## config.mk

```make
export PLATFORM = ihp-sg13g2
export DESIGN_NAME = ps2_multipad_receiver
export DESIGN_NICKNAME = d
export VERILOG_FILES = /design/src/rtl/ps2_pkg.sv /design/src/rtl/ps2_frame_rx.sv /design/src/rtl/ps2_multipad_receiver.sv
export SDC_FILE = /design/constraint.sdc
export NUM_CORES = 1
export LEC_CHECK = 0
export BUFFER_PORTS_ARGS = -buffer_cell sg13g2_buf_2
export CORE_ASPECT_RATIO = 1.2
export CORE_MARGIN = 25
export CORE_UTILIZATION = 25
export CTS_BUF_LIST = sg13g2_buf_8
export CTS_CLUSTER_SIZE = 6
export DETAILED_ROUTE_END_ITERATION = 8
export PLACE_DENSITY_LB_ADDON = 0.1
export SETUP_SLACK_MARGIN = 0.5
export SKIP_CTS_REPAIR_TIMING = 1
export SLEW_MARGIN = 20
export SYNTH_ARGS = -nofsm -noshare
export SYNTH_HDL_FRONTEND = slang
export SYNTH_SLANG_ARGS = --single-unit
```

## constraint.sdc

```tcl
create_clock -name clk_i -period 1.9 [get_ports clk_i]
set_input_delay 0.285 -clock clk_i [delete_from_list [all_inputs] [get_ports clk_i]]
set_output_delay 0.285 -clock clk_i [all_outputs]
set_load 0.02 [all_outputs]
```

## src/rtl/ps2_pkg.sv

```systemverilog
// rtl/ps2_pkg.sv - scan codes, button positions and key map for the PS/2 multipad receiver
package ps2_pkg;

    localparam logic [7:0] SC_EXT    = 8'hE0;
    localparam logic [7:0] SC_BRK    = 8'hF0;
    localparam logic [7:0] SC_Q      = 8'h15;
    localparam logic [7:0] SC_W      = 8'h1D;
    localparam logic [7:0] SC_SPACE  = 8'h29;
    localparam logic [7:0] SC_ENTER  = 8'h5A;
    localparam logic [7:0] SC_UP     = 8'h75;
    localparam logic [7:0] SC_DOWN   = 8'h72;
    localparam logic [7:0] SC_LEFT   = 8'h6B;
    localparam logic [7:0] SC_RIGHT  = 8'h74;
    localparam logic [7:0] SC_KP0    = 8'h70;
    localparam logic [7:0] SC_KPDOT  = 8'h71;
    localparam logic [7:0] SC_KPPLUS = 8'h79;

    localparam logic [2:0] BTN_A      = 3'd0;
    localparam logic [2:0] BTN_B      = 3'd1;
    localparam logic [2:0] BTN_SELECT = 3'd2;
    localparam logic [2:0] BTN_START  = 3'd3;
    localparam logic [2:0] BTN_UP     = 3'd4;
    localparam logic [2:0] BTN_DOWN   = 3'd5;
    localparam logic [2:0] BTN_LEFT   = 3'd6;
    localparam logic [2:0] BTN_RIGHT  = 3'd7;

    localparam int SOCD_NEUTRAL = 0;
    localparam int SOCD_LAST    = 1;

    typedef struct packed {
        logic       hit;
        logic       pad;
        logic [2:0] btn;
    } key_map_t;

    // Numpad directions and KP Enter move to pad1 when a second pad exists.
    function automatic key_map_t map_key(input logic ext, input logic [7:0] code, input int num_pads);
        key_map_t m;
        logic     alt;
        m   = '0;
        alt = (num_pads == 2);
        if (!ext) begin
            case (code)
                SC_Q:      m = '{hit: 1'b1, pad: 1'b0, btn: BTN_A};
                SC_W:      m = '{hit: 1'b1, pad: 1'b0, btn: BTN_B};
                SC_SPACE:  m = '{hit: 1'b1, pad: 1'b0, btn: BTN_SELECT};
                SC_ENTER:  m = '{hit: 1'b1, pad: 1'b0, btn: BTN_START};
                SC_UP:     m = '{hit: 1'b1, pad: alt, btn: BTN_UP};
                SC_DOWN:   m = '{hit: 1'b1, pad: alt, btn: BTN_DOWN};
                SC_LEFT:   m = '{hit: 1'b1, pad: alt, btn: BTN_LEFT};
                SC_RIGHT:  m = '{hit: 1'b1, pad: alt, btn: BTN_RIGHT};
                SC_KP0:    m = '{hit: alt, pad: 1'b1, btn: BTN_A};
                SC_KPDOT:  m = '{hit: alt, pad: 1'b1, btn: BTN_B};
                SC_KPPLUS: m = '{hit: alt, pad: 1'b1, btn: BTN_SELECT};
                default:   m = '0;
            endcase
        end else begin
            case (code)
                SC_UP:     m = '{hit: 1'b1, pad: 1'b0, btn: BTN_UP};
                SC_DOWN:   m = '{hit: 1'b1, pad: 1'b0, btn: BTN_DOWN};
                SC_LEFT:   m = '{hit: 1'b1, pad: 1'b0, btn: BTN_LEFT};
                SC_RIGHT:  m = '{hit: 1'b1, pad: 1'b0, btn: BTN_RIGHT};
                SC_ENTER:  m = '{hit: 1'b1, pad: alt, btn: BTN_START};
                default:   m = '0;
            endcase
        end
        return m;
    endfunction

endpackage

```

## src/rtl/ps2_frame_rx.sv

```systemverilog
// rtl/ps2_frame_rx.sv - PS/2 line synchroniser, clock filter, 11-bit framing check and idle timeout
module ps2_frame_rx #(
    parameter int FILTER_LEN     = 4,
    parameter int TIMEOUT_CYCLES = 100000
) (
    input  logic       clk_i,
    input  logic       rst_i,
    input  logic       ps2_clk_i,
    input  logic       ps2_data_i,
    output logic [7:0] byte_o,
    output logic       byte_valid_o,
    output logic       err_o
);

    localparam int TW = $clog2(TIMEOUT_CYCLES + 1);

    logic          clk_s1, clk_s2, dat_s1, dat_s2;
    logic          filt_q;
    logic [3:0]    flt_cnt_q;
    logic          edge_any, fall;
    logic [3:0]    bit_cnt_q;
    logic [7:0]    sr_q;
    logic          start_ok_q, par_q;
    logic [TW-1:0] idle_q;

    always_ff @(posedge clk_i or posedge rst_i) begin
        if (rst_i) begin
            clk_s1 <= 1'b1;
            clk_s2 <= 1'b1;
            dat_s1 <= 1'b1;
            dat_s2 <= 1'b1;
        end else begin
            clk_s1 <= ps2_clk_i;
            clk_s2 <= clk_s1;
            dat_s1 <= ps2_data_i;
            dat_s2 <= dat_s1;
        end
    end

    // The filtered level flips on the FILTER_LEN-th consecutive differing sample.
    assign edge_any = (clk_s2 != filt_q) && (flt_cnt_q == 4'(FILTER_LEN - 1));
    assign fall     = edge_any && filt_q;

    always_ff @(posedge clk_i or posedge rst_i) begin
        if (rst_i) begin
            filt_q    <= 1'b1;
            flt_cnt_q <= '0;
        end else if (clk_s2 == filt_q) begin
            flt_cnt_q <= '0;
        end else if (edge_any) begin
            filt_q    <= clk_s2;
            flt_cnt_q <= '0;
        end else begin
            flt_cnt_q <= flt_cnt_q + 4'd1;
        end
    end

    always_ff @(posedge clk_i or posedge rst_i) begin
        if (rst_i) begin
            bit_cnt_q    <= '0;
            sr_q         <= '0;
            start_ok_q   <= 1'b0;
            par_q        <= 1'b0;
            idle_q       <= '0;
            byte_valid_o <= 1'b0;
            err_o        <= 1'b0;
        end else begin
            byte_valid_o <= 1'b0;
            err_o        <= 1'b0;
            if (edge_any || bit_cnt_q == 4'd0)
                idle_q <= '0;
            else
                idle_q <= idle_q + 1'b1;
            if (fall) begin
                case (bit_cnt_q)
                    4'd0: begin
                        start_ok_q <= ~dat_s2;
                        bit_cnt_q  <= 4'd1;
                    end
                    4'd1, 4'd2, 4'd3, 4'd4, 4'd5, 4'd6, 4'd7, 4'd8: begin
                        sr_q      <= {dat_s2, sr_q[7:1]};
                        bit_cnt_q <= bit_cnt_q + 4'd1;
                    end
                    4'd9: begin
                        par_q     <= dat_s2;
                        bit_cnt_q <= 4'd10;
                    end
                    default: begin
                        bit_cnt_q <= 4'd0;
                        if (start_ok_q && (^sr_q ^ par_q) && dat_s2)
                            byte_valid_o <= 1'b1;
                        else
                            err_o <= 1'b1;
                    end
                endcase
            end else if (bit_cnt_q != 4'd0 && idle_q == TW'(TIMEOUT_CYCLES - 1)) begin
                bit_cnt_q <= 4'd0;
                idle_q    <= '0;
                err_o     <= 1'b1;
            end
        end
    end

    assign byte_o = sr_q;

endmodule

```

## src/rtl/ps2_multipad_receiver.sv

```systemverilog
// rtl/ps2_multipad_receiver.sv - PS/2 keyboard to NES gamepad bytes with SOCD resolution and change-only updates
module ps2_multipad_receiver
    import ps2_pkg::*;
#(
    parameter int NUM_PADS       = 1,
    parameter int FILTER_LEN     = 4,
    parameter int TIMEOUT_CYCLES = 100000,
    parameter int SOCD_MODE      = 0
) (
    input  logic                  clk_i,
    input  logic                  rst_i,
    input  logic                  ps2_clk_i,
    input  logic                  ps2_data_i,
    input  logic                  buffer_ready_i,
    output logic [8*NUM_PADS-1:0] data_o,
    output logic                  data_valid_o,
    output logic                  frame_err_o
);

    logic [7:0]            rx_byte;
    logic                  rx_valid, rx_err;
    logic                  ext_q, brk_q, upd_q;
    logic [8*NUM_PADS-1:0] held_q, resolved;
    logic [NUM_PADS-1:0]   last_dn_q, last_rt_q;
    key_map_t              km;

    ps2_frame_rx #(
        .FILTER_LEN    (FILTER_LEN),
        .TIMEOUT_CYCLES(TIMEOUT_CYCLES)
    ) u_frame_rx (
        .clk_i       (clk_i),
        .rst_i       (rst_i),
        .ps2_clk_i   (ps2_clk_i),
        .ps2_data_i  (ps2_data_i),
        .byte_o      (rx_byte),
        .byte_valid_o(rx_valid),
        .err_o       (rx_err)
    );

    assign frame_err_o = rx_err;
    assign km          = map_key(ext_q, rx_byte, NUM_PADS);

    always_ff @(posedge clk_i or posedge rst_i) begin
        if (rst_i) begin
            ext_q     <= 1'b0;
            brk_q     <= 1'b0;
            upd_q     <= 1'b0;
            held_q    <= '0;
            last_dn_q <= '0;
            last_rt_q <= '0;
        end else begin
            upd_q <= 1'b0;
            if (rx_err) begin
                ext_q <= 1'b0;
                brk_q <= 1'b0;
            end else if (rx_valid) begin
                if (rx_byte == SC_EXT) begin
                    ext_q <= 1'b1;
                end else if (rx_byte == SC_BRK) begin
                    brk_q <= 1'b1;
                end else begin
                    ext_q <= 1'b0;
                    brk_q <= 1'b0;
                    upd_q <= 1'b1;
                    for (int p = 0; p < NUM_PADS; p++) begin
                        if (km.hit && km.pad == p[0]) begin
                            held_q[8*p + int'(km.btn)] <= ~brk_q;
                            // Only a make refreshes the last-pressed direction of a pair.
                            if (!brk_q) begin
                                if (km.btn == BTN_UP)    last_dn_q[p] <= 1'b0;
                                if (km.btn == BTN_DOWN)  last_dn_q[p] <= 1'b1;
                                if (km.btn == BTN_LEFT)  last_rt_q[p] <= 1'b0;
                                if (km.btn == BTN_RIGHT) last_rt_q[p] <= 1'b1;
                            end
                        end
                    end
                end
            end
        end
    end

    always_comb begin
        resolved = held_q;
        for (int p = 0; p < NUM_PADS; p++) begin
            if (SOCD_MODE == SOCD_LAST) begin
                resolved[8*p+4] = held_q[8*p+4] & (~held_q[8*p+5] | ~last_dn_q[p]);
                resolved[8*p+5] = held_q[8*p+5] & (~held_q[8*p+4] |  last_dn_q[p]);
                resolved[8*p+6] = held_q[8*p+6] & (~held_q[8*p+7] | ~last_rt_q[p]);
                resolved[8*p+7] = held_q[8*p+7] & (~held_q[8*p+6] |  last_rt_q[p]);
            end else begin
                resolved[8*p+4] = held_q[8*p+4] & ~held_q[8*p+5];
                resolved[8*p+5] = held_q[8*p+5] & ~held_q[8*p+4];
                resolved[8*p+6] = held_q[8*p+6] & ~held_q[8*p+7];
                resolved[8*p+7] = held_q[8*p+7] & ~held_q[8*p+6];
            end
        end
    end

    // A changed vector always wins over a same-cycle acknowledge.
    always_ff @(posedge clk_i or posedge rst_i) begin
        if (rst_i) begin
            data_o       <= '0;
            data_valid_o <= 1'b0;
        end else if (upd_q && resolved != data_o) begin
            data_o       <= resolved;
            data_valid_o <= 1'b1;
        end else if (data_valid_o && buffer_ready_i) begin
            data_valid_o <= 1'b0;
        end
    end

endmodule

```

**After elaboration in Yosys (flattened, before gate mapping)**

Index checks and enable logic that the tools add are counted.

- Add/sub/neg operators: 3
- $mul: 0
- Div/mod/pow operators: 0
- Order comparisons: 2
- Equality and inequality tests: 29
- Shift-type cells: 0
- Multiplexer cells: 35
- Bitwise operators: 16
- Reduce and logical (&&, ||, !) cells: 25

Operators with widths:

| operator | count |
|---|---|
| == test 8 x 7 -> 1 bit, second input constant | 8 |
| one-hot mux 5 bit (11 select lines) | 1 |
| 2-to-1 mux 17 bit | 3 |
| one-hot mux 5 bit (5 select lines) | 1 |
| 2-to-1 mux 1 bit | 22 |
| adder 17 x 1 -> 17 bit, second input constant | 1 |
| == test 17 bit, second input constant | 1 |
| == test 4 x 3 -> 1 bit, second input constant | 4 |
| == test 8 x 5 -> 1 bit, second input constant | 2 |
| == test 8 bit, second input constant | 2 |
| 2-to-1 mux 4 bit | 4 |
| == test 4 x 2 -> 1 bit, second input constant | 3 |
| one-hot mux 4 bit (3 select lines) | 1 |
| AND reduction 2 bit | 6 |
| inverter 1 bit | 11 |
| OR reduction 10 bit | 1 |
| logical AND 1 bit | 9 |
| adder 4 x 1 -> 4 bit, second input constant | 2 |
| bitwise mux 8 bit | 1 |
| == test 4 bit, second input constant | 2 |
| == test 8 x 6 -> 1 bit, second input constant | 1 |
| inequality test 8 bit | 1 |
| OR reduction 8 bit | 1 |
| parity 8 bit | 1 |
| 16 further kinds | 21 |

- Bits in registers: 62
- Latch bits: 0
- RAM bits: 0
- Bits in read-only memories: 0
- Input port bits: 5
- Output and inout bits: 10
- Memories: 0

**Logic depth before layout (Yosys ltp)**

Gate-level depths: netlist of the first run.

- Word-level depth: 8
- Gate-level depth with buffers: 7

**By module**

A second synthesis of the first run with hierarchy kept.

- Cell total of the unflattened synthesis: 299
- Area total of the unflattened synthesis: 5,548.3 um^2

By module, submodules not included:

| module | times used | cells an instance | area an instance (um^2) | seq. area each (um^2) |
|---|---|---|---|---|
| ps2_frame_rx | 1 | 185 | 3,532.6 | 2,057.5 |
| ps2_multipad_receiver | 1 | 114 | 2,015.7 | 979.8 |

**Least setup slack after synthesis of the first run**

Ideal clock, no wire load.

- Kind: flip-flop to flip-flop
- Start: register u_frame_rx.idle_q[0]
- End: register u_frame_rx.idle_q[16]
- Setup time: 0.120 ns
- Arrival time: 1.000 ns
- Data required time: 1.780 ns
- Setup slack: 0.780 ns
- Cell stages (with the launch flop): 7
- Period minus slack after synthesis: 1.120 ns
- Cells stage by stage: dfrbpq_1 and4_2 nand4_1 nor2_2 nand4_1 xor2_1 nor2_2

- Cells in the longest elaborated chain, start to end: 4

RTL lines:

| what | RTL line | source |
|---|---|---|
| start: declaration | ps2_frame_rx.sv:24 | `logic [TW-1:0] idle_q;` |
| start signal: assignment | ps2_frame_rx.sv:73 | `idle_q <= idle_q + 1'b1;` |
| adder 17 x 1 -> 17 bit or == test 17 bit (tied branches) | ps2_frame_rx.sv:73, ps2_frame_rx.sv:96 |  |
| 2-to-1 mux 17 bit or logical AND 1 bit (tied branches) | ps2_frame_rx.sv:70, ps2_frame_rx.sv:96 |  |
| 2-to-1 mux 17 bit | ps2_frame_rx.sv:96 | `end else if (bit_cnt_q != 4'd0 && idle_q == TW'(TIMEOUT_CYCLES - 1)) begin` |
| 2-to-1 mux 17 bit (*) | ps2_frame_rx.sv:74 | `if (fall) begin` |

Mark *: on every way between the ends. The rest lies on a longest branch, timed or not.
A chain may end at the register's enable or synchronous reset.

**Final worst setup path of the first run**

- Start: register u_frame_rx.sr_q[3], in the netlist u_frame_rx.byte_o[3]
- End: register held_q[2]

- Cells in the longest elaborated chain, start to end: 8

RTL lines:

| what | RTL line | source |
|---|---|---|
| start: declaration | ps2_frame_rx.sv:22 | `logic [7:0] sr_q;` |
| start signal: assignment | ps2_frame_rx.sv:81 | `sr_q <= {dat_s2, sr_q[7:1]};` |
| == test 8 x 7 -> 1 bit, or another cell as far along | ps2_pkg.sv:43 | `case (code)` |
| one-hot mux 5 bit (11 select lines) or one-hot mux 5 bit (5 select lines) (tied branches) | ps2_pkg.sv:43, ps2_pkg.sv:58 |  |
| 2-to-1 mux 5 bit | ps2_pkg.sv:42 | `if (!ext) begin` |
| < comparator 3 x 4 -> 1 bit (not written as such) or greater-or-equal comparator 3 x 1 -> 1 bit (tied branches) | ps2_multipad_receiver.sv:67 | `held_q[8*p + int'(km.btn)] <= ~brk_q;` |
| logical AND 1 bit (not written as such) | ps2_multipad_receiver.sv:67 |  |
| 2-to-1 mux 1 bit (not written as such) | ps2_multipad_receiver.sv:67 |  |
| demux 1 bit (select 3 bit) | ps2_multipad_receiver.sv:67 |  |
| bitwise mux 8 bit | ps2_multipad_receiver.sv:67 |  |
| end signal: indexed assignment | ps2_multipad_receiver.sv:67 |  |
| end: declaration | ps2_multipad_receiver.sv:23 | `logic [8*NUM_PADS-1:0] held_q, resolved;` |

Parallel ways exist; a longest one is shown, timed or not.

==> flow_summary.json, run 1 <==
{
  "tap_cells": 0,
  "drt_pre_antenna_iters": 4,
  "die_y_um": 212,
  "grt_max_degree": 17,
  "cts.sinks": 62,
  "max-cap-violations": 0,
  "routedWlPerCell_um": 24.9,
  "p_leak_nw": 968,
  "initial_core_util": 0.257,
  "worstPathRequired_ns": 2.01,
  "wl_metal4_um": 143,
  "hold_viol": 0,
  "final_area_mm2": 0.00611,
  "ant_nets": 0,
  "drv_slew": 0,
  "grt_pass1_wl_um": 14200,
  "crit_arrival_ns": 1.42,
  "synth.most_common_cell": "dfrbpq_1",
  "via_per_inst": 6.10,
  "drc": 0,
  "setup_viol": 0,
  "yosysTopAreaCell": "dfrbpq_1",
  "path_max_fanout": 8,
  "fin_crit_sh": 0.687,
  "final_cells": 348,
  "yosys-top-cells-count": "62 x dfrbpq_1, 33 x nor2_1, 22 x nand2_1, 19 x nor2b_1, 18 x o21ai_1",
  "end_kind": "flop",
  "htreeDepth": 4,
  "power_density_mw_per_mm2": 532,
  "worstMarginPinSlew_ns": 0.314,
  "peakVddDrop_uv": 7370,
  "critPathKind": "flop to flop",
  "grt_pass1_vias": 2280,
  "antenna_found_initial": 0,
  "drt-initial-drc-count": 79,
  "clk_latency_ns": 0.23,
  "post-place-cells": 322,
  "diodes": 0,
  "area_growth_pct": 12.1,
  "fmax_mhz": 767,
  "hp-class": "input port to flop",
  "synth_seq_area_share": 0.557,
  "violations": "fanout limit",
  "gp_congestion": 0.478,
  "vias": 2124,
  "syn-num-nets": 305,
  "placed_area_mm2": 0.00562,
  "synthCells": 300,
  "synthFlopType": "dfrbpq_1",
  "routed_wl_um": 8680,
  "grt.overflow.total": 0,
  "fp.dieW_um": 185,
  "core_mm2": 0.0213,
  "synthTopCellsByArea": "dfrbpq_1 56%, mux2_1 5.3%, nor2_1 4.4%, xnor2_1 4.3%, xor2_1 4.0%",
  "syn_area_mm2": 0.00545,
  "clkSlewWorstSetupHoldPaths_ns": 0.03,
  "final.setup_skew_ns": 0.00361,
  "status": "finished with violations",
  "num-nets-final": 353,
  "start_kind": "flop",
  "drive_gt1_frac": 0.118,
  "yosysTopAreaCellShare": 0.557,
  "rsz0062_at_grt": "true",
  "dr_wl_metal3_um": 3660,
  "io_pins": 15,
  "synth.avg_cell_area_um2": 18.2,
  "dieArea_mm2": 0.0391,
  "yosysWarningCount": 1,
  "slew_headroom": 0.875,
  "metal2_length_um": 4870,
  "port_buffers": 14,
  "finalCriticalPeriod_ns": 1.30,
  "cts-root-buf": "buf_8",
  "cts_made_buffers": 17,
  "timing.setup.tns_ns": 0,
  "rows": 42,
  "ys_ff_latch": 62,
  "yosysUniqueCellTypes": 31,
  "drv_fanout": 1,
  "grt_usage": 0.0330,
  "clk_path_buf_depth": 2,
  "cts_tree": "done",
  "n_fill_cell": 1435,
  "hpwl_um": 6420
}
## critical path: stages (launching register included)
cell	delay, ns
dfrbpq_1	0.27
nor2b_1	0.25
a22oi_1	0.12
or3_1	0.15
mux2_1	0.11
a21oi_1	0.11
mux2_1	0.18
## area by class of cell
type | instances | area [um^2] | share of cell area
sequential | 62 | 3040 | 0.497
multi-input combinational | 216 | 2290 | 0.374
clock buffer | 17 | 401 | 0.0656
timing repair buffer | 35 | 288 | 0.0472
inverter | 16 | 88.9 | 0.0145
clock inverter | 2 | 10.9 | 0.00178
## per-stage QoR
| step | utilization | hold WS, ns | setup slack, ns | total power [mW] |
|---|---|---|---|---|
| 2_1_floorplan | - | 0.184 | 0.780 | 2.15 |
| 3_3_place_gp | 0.264 | 0.189 | 0.372 | 2.23 |
| 3_5_place_dp | 0.264 | 0.189 | 0.376 | 2.23 |
| 4_1_cts | 0.284 | 0.150 | 0.358 | 3.27 |
| 5_1_grt | 0.288 | 0.140 | 0.472 | 3.39 |
| 6_report | 0.288 | 0.165 | 0.596 | 3.25 |
## routing by layer
layer   part of all wire  GRT usage
Metal5                 0          0
Metal4             0.016    0.00103
Metal3              0.42     0.0513
Metal2              0.56     0.0832
## sequential cells by signal (all words and copies together) (netlist names)
register / count
brk_q: 1
u_frame_rx.filt_q: 1
u_frame_rx.err_o: 1
data_o: 8
held_q: 8
u_frame_rx.par_q: 1
u_frame_rx.dat_s2: 1
data_valid_o: 1
u_frame_rx.flt_cnt_q: 4
u_frame_rx.byte_o: 8
u_frame_rx.dat_s1: 1
upd_q: 1
u_frame_rx.start_ok_q: 1
u_frame_rx.clk_s1: 1
ext_q: 1
u_frame_rx.byte_valid_o: 1
u_frame_rx.bit_cnt_q: 4
u_frame_rx.idle_q: 17
u_frame_rx.clk_s2: 1
## final timing paths
kind / slack (ns) / startpoint / end / depth (start not counted)
setup / recovery: 0.60 / u_frame_rx.byte_o[3]$_DFFE_PP0P_ / held_q[2]$_DFFE_PP0P_ / 6
hold / removal: 0.16 / ps2_clk_i / u_frame_rx.clk_s1$_DFF_PP1_ / 2
setup reg to reg: 0.60 / u_frame_rx.byte_o[3]$_DFFE_PP0P_ / held_q[2]$_DFFE_PP0P_ / 6
hold reg to reg: 0.19 / u_frame_rx.clk_s1$_DFF_PP1_ / u_frame_rx.clk_s2$_DFF_PP1_ / 0
max in group asynchronous: 1.01 / rst_i / data_o[2]$_DFFE_PP0P_ / 4
min in group asynchronous: 0.32 / rst_i / u_frame_rx.idle_q[0]$_DFF_PP0_ / 2
## cells by family after synthesis
| logic type | after synthesis | share of synthesized area |
|---|---|---|
| AOI/OAI and AO/OA | 37 | 0.0649 |
| and+or+nand+nor | 132 | 0.215 |
| buffers and inverters | 22 | 0.0276 |
| DFF | 62 | 0.557 |
| muxes | 16 | 0.0532 |
| xor gates and xnor gates | 31 | 0.0825 |
## where the power goes
part,total [mW],switching [mW],internal [mW]
Sequential,1.96,0.0665,1.89
Combinational,0.272,0.152,0.119
Clock,1.02,0.368,0.652
## cells in the final DEF (no fill, tap or decap), types with 15 or more instances in the layout
cell,n
buf_8,17
buf_2,15
nor2b_1,18
dfrbpq_1,62
o21ai_1,18
nand2_1,22
xnor2_1,16
buf_1,19
inv_1,17
xor2_1,15
nor2_1,33
mux2_1,16
Note: power is estimated with default switching activity, not from simulation.
==> inputs of run 2 (changes only) <==
==> constraint.sdc (replaced) <==
create_clock -name clk_i -period 1.3 [get_ports clk_i]
set_input_delay 0.195 -clock clk_i [delete_from_list [all_inputs] [get_ports clk_i]]
set_output_delay 0.195 -clock clk_i [all_outputs]
set_load 0.02 [all_outputs]
==> flow_summary.json, run 2 (synthesis results as in run 1) <==
{
  "largest_reg_flops": 17,
  "num-nets-final": 405,
  "io_pins": 15,
  "hold_slack_ns": 0.0740,
  "final.setup_skew_ns": 0.00342,
  "crit_buf_inv": 1,
  "drv_fanout": 1,
  "n_fill_cell": 1411,
  "rsz0062_at_grt": "true",
  "drive_gt1_frac": 0.310,
  "slowest_delay_ns": 0.20,
  "worst_slack_ns": 0.166,
  "crit_arrival_ns": 1.24,
  "start_kind": "flop",
  "cts_tree": "done",
  "die_y_um": 212,
  "diodes": 0,
  "fin_crit_sh": 0.872,
  "hold_viol": 0,
  "critPathSlowestCell": "dfrbpq_2",
  "area_growth_pct": 27.5,
  "p_total_mw": 4.99,
  "worstPathRequired_ns": 1.41,
  "drt_pre_antenna_iters": 4,
  "status": "finished with violations",
  "hold_end": "u_frame_rx.clk_s1$_DFF_PP1_",
  "cts_made_buffers": 17,
  "r2r_start": "u_frame_rx.idle_q[8]$_DFF_PP0_",
  "worst_r2r_path_depth": 7,
  "clk_path_buf_depth": 2,
  "metal2_length_um": 5520,
  "timing.setup.tns_ns": 0,
  "r2r_end": "u_frame_rx.bit_cnt_q[3]$_DFFE_PP0P_",
  "clk_latency_ns": 0.23,
  "via_per_inst": 5.59,
  "violations": "fanout limit",
  "setup_viol": 0,
  "post-place-cells": 338,
  "p_leak_nw": 927,
  "power.switching_uw": 954,
  "worstMarginPinSlew_ns": 0.253,
  "routedWlPerCell_um": 23.5,
  "fp.dieW_um": 185,
  "grt_pass1_wl_um": 14900,
  "rows": 42,
  "path_common_cell": "a21oi_2",
  "slew_headroom": 0.899,
  "ant_nets": 0,
  "gp_congestion": 0.486,
  "clkSlewWorstSetupHoldPaths_ns": 0.03,
  "final_cell_mix": "56 x buf_1, 34 x dfrbpq_1, 30 x inv_1",
  "grt_max_degree": 17,
  "end_kind": "flop",
  "pre_cts_slack_ns": 0.00149,
  "critPathKind": "flop to flop",
  "antenna_found_initial": 0,
  "crit_chain": "or3_1 > or4_1 > nor3_2 > a21oi_2 > buf_1 > a21oi_2 > o21ai_1",
  "peakVddDrop_uv": 12100,
  "layout_commonest_cell": "buf_1",
  "finalCriticalPeriod_ns": 1.13,
  "fmax_mhz": 882,
  "core_mm2": 0.0213,
  "dieArea_mm2": 0.0391,
  "cts-root-buf": "buf_8",
  "port_buffers": 14,
  "post-route-util": 0.327,
  "seq_power_share": 0.572,
  "largest_register": "u_frame_rx.idle_q",
  "drt-initial-drc-count": 105,
  "drv_slew": 0,
  "grt_usage": 0.0347,
  "critical-path-top-delay-family": "simple AND/OR/NAND/NOR gates",
  "final_area_mm2": 0.00696,
  "initial_core_util": 0.257,
  "grt_pass1_vias": 2362,
  "p_comb_frac": 0.111,
  "grt.overflow.total": 0,
  "hp-class": "input port to flop",
  "tap_cells": 0,
  "holdPathStages": 2,
  "internal_power_mw": 4.03,
  "vias": 2309,
  "max-cap-violations": 0,
  "dr_wl_metal3_um": 3960,
  "cts.sinks": 62,
  "power_density_mw_per_mm2": 717,
  "hpwl_um": 6820,
  "hp-start": "ps2_clk_i",
  "switching_share": 0.191,
  "routed_wl_um": 9720,
  "pwr-share-clk": 0.317,
  "path_max_fanout": 5,
  "ff2ff_setup_slack_ns": 0.17,
  "wl_metal4_um": 238,
  "placed_area_mm2": 0.00592,
  "htreeDepth": 4,
  "drc": 0,
  "final_cells": 413
}
==> run 2: changes by cell type in the layout (fill, tap and decap cells not counted), moves of 8 or more <==
cell / delta
nand2_1: -8
buf_8: +8
dfrbpq_1: -28
nand2_2: +8
nor2b_2: +8
nor2_2: +8
buf_1: +37
nor2b_1: -8
dfrbpq_2: +28
inv_1: +13
nor2_1: -8
==> run 2: area by class of cell <==
class / instances / area [um^2] / area share
Inverter: 16 / 92.5 / 0.0133
Clock buffer: 17 / 401 / 0.0576
Sequential cell: 62 / 3090 / 0.444
Timing Repair Buffer: 87 / 809 / 0.116
Multi-Input combinational cell: 216 / 2480 / 0.357
Clock inverter: 15 / 81.6 / 0.0117
==> run 2: worst max-delay path by stage <==
stage | start | to | slack (ns) | depth (start not counted)
floorplan | u_frame_rx.idle_q[3]$_DFF_PP0_ | u_frame_rx.idle_q[16]$_DFF_PP0_ | 0.23 | 6
global placement | u_frame_rx.idle_q[3]$_DFF_PP0_ | u_frame_rx.err_o$_DFF_PP0_ | 0.03 | 6
detailed placement | u_frame_rx.idle_q[3]$_DFF_PP0_ | u_frame_rx.err_o$_DFF_PP0_ | 0.001 | 6
CTS | u_frame_rx.idle_q[3]$_DFF_PP0_ | u_frame_rx.err_o$_DFF_PP0_ | -0.02 | 6
global route | u_frame_rx.idle_q[0]$_DFF_PP0_ | u_frame_rx.bit_cnt_q[3]$_DFFE_PP0P_ | 0.07 | 7
finish | u_frame_rx.idle_q[8]$_DFF_PP0_ | u_frame_rx.bit_cnt_q[3]$_DFFE_PP0P_ | 0.17 | 7
==> run 2: power by group through the flow <==
stage / sequential (mW) / clock, mW / combinational (mW)
after floorplan: 2.88 / 0 / 0.315
after global placement: 2.89 / 0 / 0.458
after detailed placement: 2.89 / 0 / 0.453
after CTS: 2.87 / 1.62 / 0.456
after global routing: 2.86 / 1.72 / 0.616
final: 2.85 / 1.58 / 0.553
==> run 2: worst reg2reg max path, stage by stage, from the launching register on <==
cell and delay [ns]:
dfrbpq_2 0.20, or3_1 0.16, or4_1 0.17, nor3_2 0.14, a21oi_2 0.14, buf_1 0.10
a21oi_2 0.05, o21ai_1 0.06
==> run 2: per-layer routing <==
metal,global-route usage,share of wire,vias up
Metal3,0.0538,0.41,36
Metal2,0.0883,0.57,994
Metal5,0,0,-
Metal1,-,-,1279
Metal4,0.000456,0.024,0
==> inputs of run 3 (changes only) <==
--- a/config.mk
+++ b/config.mk
@@ -5,13 +5,15 @@
 export SDC_FILE = /design/constraint.sdc
 export NUM_CORES = 1
 export LEC_CHECK = 0
+export ABC_AREA = 1
 export BUFFER_PORTS_ARGS = -buffer_cell sg13g2_buf_2
 export CORE_ASPECT_RATIO = 1.2
 export CORE_MARGIN = 25
-export CORE_UTILIZATION = 25
+export CORE_UTILIZATION = 55
 export CTS_BUF_LIST = sg13g2_buf_8
 export CTS_CLUSTER_SIZE = 6
 export DETAILED_ROUTE_END_ITERATION = 8
+export GPL_TIMING_DRIVEN = 0
 export PLACE_DENSITY_LB_ADDON = 0.1
 export SETUP_SLACK_MARGIN = 0.5
 export SKIP_CTS_REPAIR_TIMING = 1
==> flow_summary.json, run 3 <==
{
  "status": "finished with violations",
  "violations": "fanout limit, setup timing",
  "hp-class": "input port to flop",
  "final.setup_skew_ns": 0.00466,
  "fin_crit_sh": 1.27,
  "path_common_cell": "nor3_2",
  "largest_register": "u_frame_rx.idle_q",
  "power_density_mw_per_mm2": 710,
  "grt_pass1_wl_um": 13800,
  "yosysTopAreaCell": "dfrbpq_1",
  "yosys-top-cells-count": "62 x dfrbpq_1, 54 x nand2_1, 54 x nor2_1, 53 x inv_1, 32 x o21ai_1",
  "end_kind": "flop",
  "io_pins": 15,
  "critPathKind": "flop to flop",
  "fmax_mhz": 605,
  "syn_area_mm2": 0.00543,
  "setup_viol": 10,
  "tap_cells": 0,
  "start_kind": "flop",
  "synthCells": 352,
  "dieArea_mm2": 0.0223,
  "routed_wl_um": 10300,
  "final_cell_mix": "85 x buf_1, 45 x inv_1, 36 x dfrbpq_1",
  "placed_area_mm2": 0.00590,
  "synth.avg_cell_area_um2": 15.4,
  "via_per_inst": 5.71,
  "drive_gt1_frac": 0.369,
  "worstPathRequired_ns": 1.40,
  "p_leak_nw": 188,
  "synth_seq_area_share": 0.560,
  "largest_reg_flops": 17,
  "fp.dieW_um": 141,
  "grt_usage": 0.0554,
  "ff2ff_setup_slack_ns": -0.35,
  "r2r_start": "u_frame_rx.idle_q[0]$_DFF_PP0_",
  "hold_end": "u_frame_rx.dat_s1$_DFF_PP1_",
  "worst_slack_ns": -0.353,
  "slowest_delay_ns": 0.19,
  "crit_buf_inv": 2,
  "cts.sinks": 62,
  "diodes": 0,
  "yosysTopAreaCellShare": 0.560,
  "yosysWarningCount": 1,
  "synthTopCellsByArea": "dfrbpq_1 56%, nand2_1 7.2%, nor2_1 7.2%, o21ai_1 5.3%, inv_1 5.3%",
  "synth.most_common_cell": "dfrbpq_1",
  "path_max_fanout": 4,
  "htreeDepth": 4,
  "finalCriticalPeriod_ns": 1.65,
  "cts_tree": "done",
  "hold_slack_ns": 0.0738,
  "grt_max_degree": 17,
  "final_area_mm2": 0.00752,
  "area_growth_pct": 38.5,
  "antenna_found_initial": 0,
  "drv_fanout": 1,
  "r2r_end": "u_frame_rx.idle_q[16]$_DFF_PP0_",
  "critical-path-top-delay-family": "simple AND/OR/NAND/NOR gates",
  "worstMarginPinSlew_ns": 0.225,
  "slew_headroom": 0.910,
  "max-cap-violations": 0,
  "rows": 28,
  "cts-root-buf": "buf_8",
  "hold_viol": 0,
  "initial_core_util": 0.568,
  "peakVddDrop_uv": 7020,
  "grt_pass1_vias": 2455,
  "routedWlPerCell_um": 20.5,
  "syn-num-nets": 357,
  "clk_latency_ns": 0.22,
  "ant_nets": 0,
  "worst_r2r_path_depth": 11,
  "hpwl_um": 6150,
  "gp_congestion": 0.487,
  "critPathSlowestCell": "dfrbpq_2",
  "layout_commonest_cell": "buf_1",
  "clkSlewWorstSetupHoldPaths_ns": 0.03,
  "crit_arrival_ns": 1.76,
  "rsz0062_at_grt": "true",
  "num-nets-final": 496,
  "hp-start": "ps2_data_i",
  "drc": 0,
  "timing.setup.tns_ns": -1.78,
  "drt_pre_antenna_iters": 4,
  "metal2_usage": 0.138,
  "holdPathStages": 2,
  "synthFlopType": "dfrbpq_1",
  "cts_made_buffers": 17,
  "grt_util_metal3": 0.0886,
  "core_mm2": 0.00955,
  "port_buffers": 14,
  "vias": 2880,
  "crit_chain": "nand2_2 > nor3_2 > nand4_1 > buf_2 > nor3_2 > nand4_1 > buf_2 > nor3_2 > nand2_2 > nand2b_2 > nor2b_2",
  "die_y_um": 159,
  "yosysUniqueCellTypes": 25,
  "use_metal4": 0,
  "grt.overflow.total": 0,
  "clk_path_buf_depth": 2,
  "busiest_layer": "Metal2",
  "drv_slew": 0,
  "ys_ff_latch": 62,
  "drt-initial-drc-count": 216
}
[run 3: changes by cell type in the layout (fill, tap and decap cells not counted), moves of 14 or more]
cell / before / now
nor2_2: 10 / 25
nand2_2: 8 / 28
inv_1: 30 / 45
o21ai_1: 18 / 32
buf_1: 56 / 85
inv_2: 0 / 18
nand2_1: 14 / 29
[run 3: layer usage]
| layer | routed length (um) | vias to the layer above |
|---|---|---|
| Metal5 | 16 | - |
| Metal4 | 729 | 2 |
| Metal1 | - | 1486 |
| Metal2 | 5520 | 1288 |
| Metal3 | 4050 | 104 |
[run 3: logic make-up (layout without fill, tap and decap cells)]
family,count (synthesis),in the layout,synth area share
DFF,62,62,0.560
AOI/OAI and AO/OA,46,46,0.0776
muxes,3,3,0.0100
xor gates and xnor gates,8,8,0.0214
buffers and inverters,55,207,0.0562
and+or+nand+nor,178,178,0.275
[run 3: cell type report]
type | instances | area (um^2)
flip-flops and latches | 62 | 3080
multi-input cells | 235 | 2440
fillers | 368 | 2040
repair buffers | 120 | 1110
clock buffers | 17 | 401
inverters | 53 | 348
clock inverters | 15 | 81.6
plain buffers | 2 | 47.2
[run 3: worst max path at each step]
stage | endpoint | cells past startpoint | slack, ns | startpoint
after global routing | u_frame_rx.idle_q[16]$_DFF_PP0_ | 11 | -0.45 | u_frame_rx.idle_q[0]$_DFF_PP0_
final | u_frame_rx.idle_q[16]$_DFF_PP0_ | 11 | -0.35 | u_frame_rx.idle_q[0]$_DFF_PP0_
after detailed placement | u_frame_rx.idle_q[16]$_DFF_PP0_ | 9 | -0.26 | u_frame_rx.idle_q[1]$_DFF_PP0_
after floorplan | u_frame_rx.idle_q[16]$_DFF_PP0_ | 9 | -0.04 | u_frame_rx.idle_q[1]$_DFF_PP0_
after global placement | u_frame_rx.idle_q[16]$_DFF_PP0_ | 9 | -0.23 | u_frame_rx.idle_q[1]$_DFF_PP0_
after CTS | u_frame_rx.idle_q[16]$_DFF_PP0_ | 9 | -0.28 | u_frame_rx.idle_q[2]$_DFF_PP0_
[run 3: stage by stage]
step	power (mW)	utilization	std cells	worst slack, ns
floorplan	3.36	-	352	-0.0379
global placement	3.47	0.607	366	-0.228
detailed placement	3.51	0.618	380	-0.262
CTS	5.07	0.668	412	-0.279
global route	5.57	0.787	504	-0.449
finish	5.34	0.787	504	-0.353
[run 3: where the power goes]
part	total, mW	internal (mW)	switching, mW
clock network	1.55	0.983	0.567
registers	2.96	2.86	0.101
logic	0.822	0.347	0.475
total	5.34	4.19	1.14
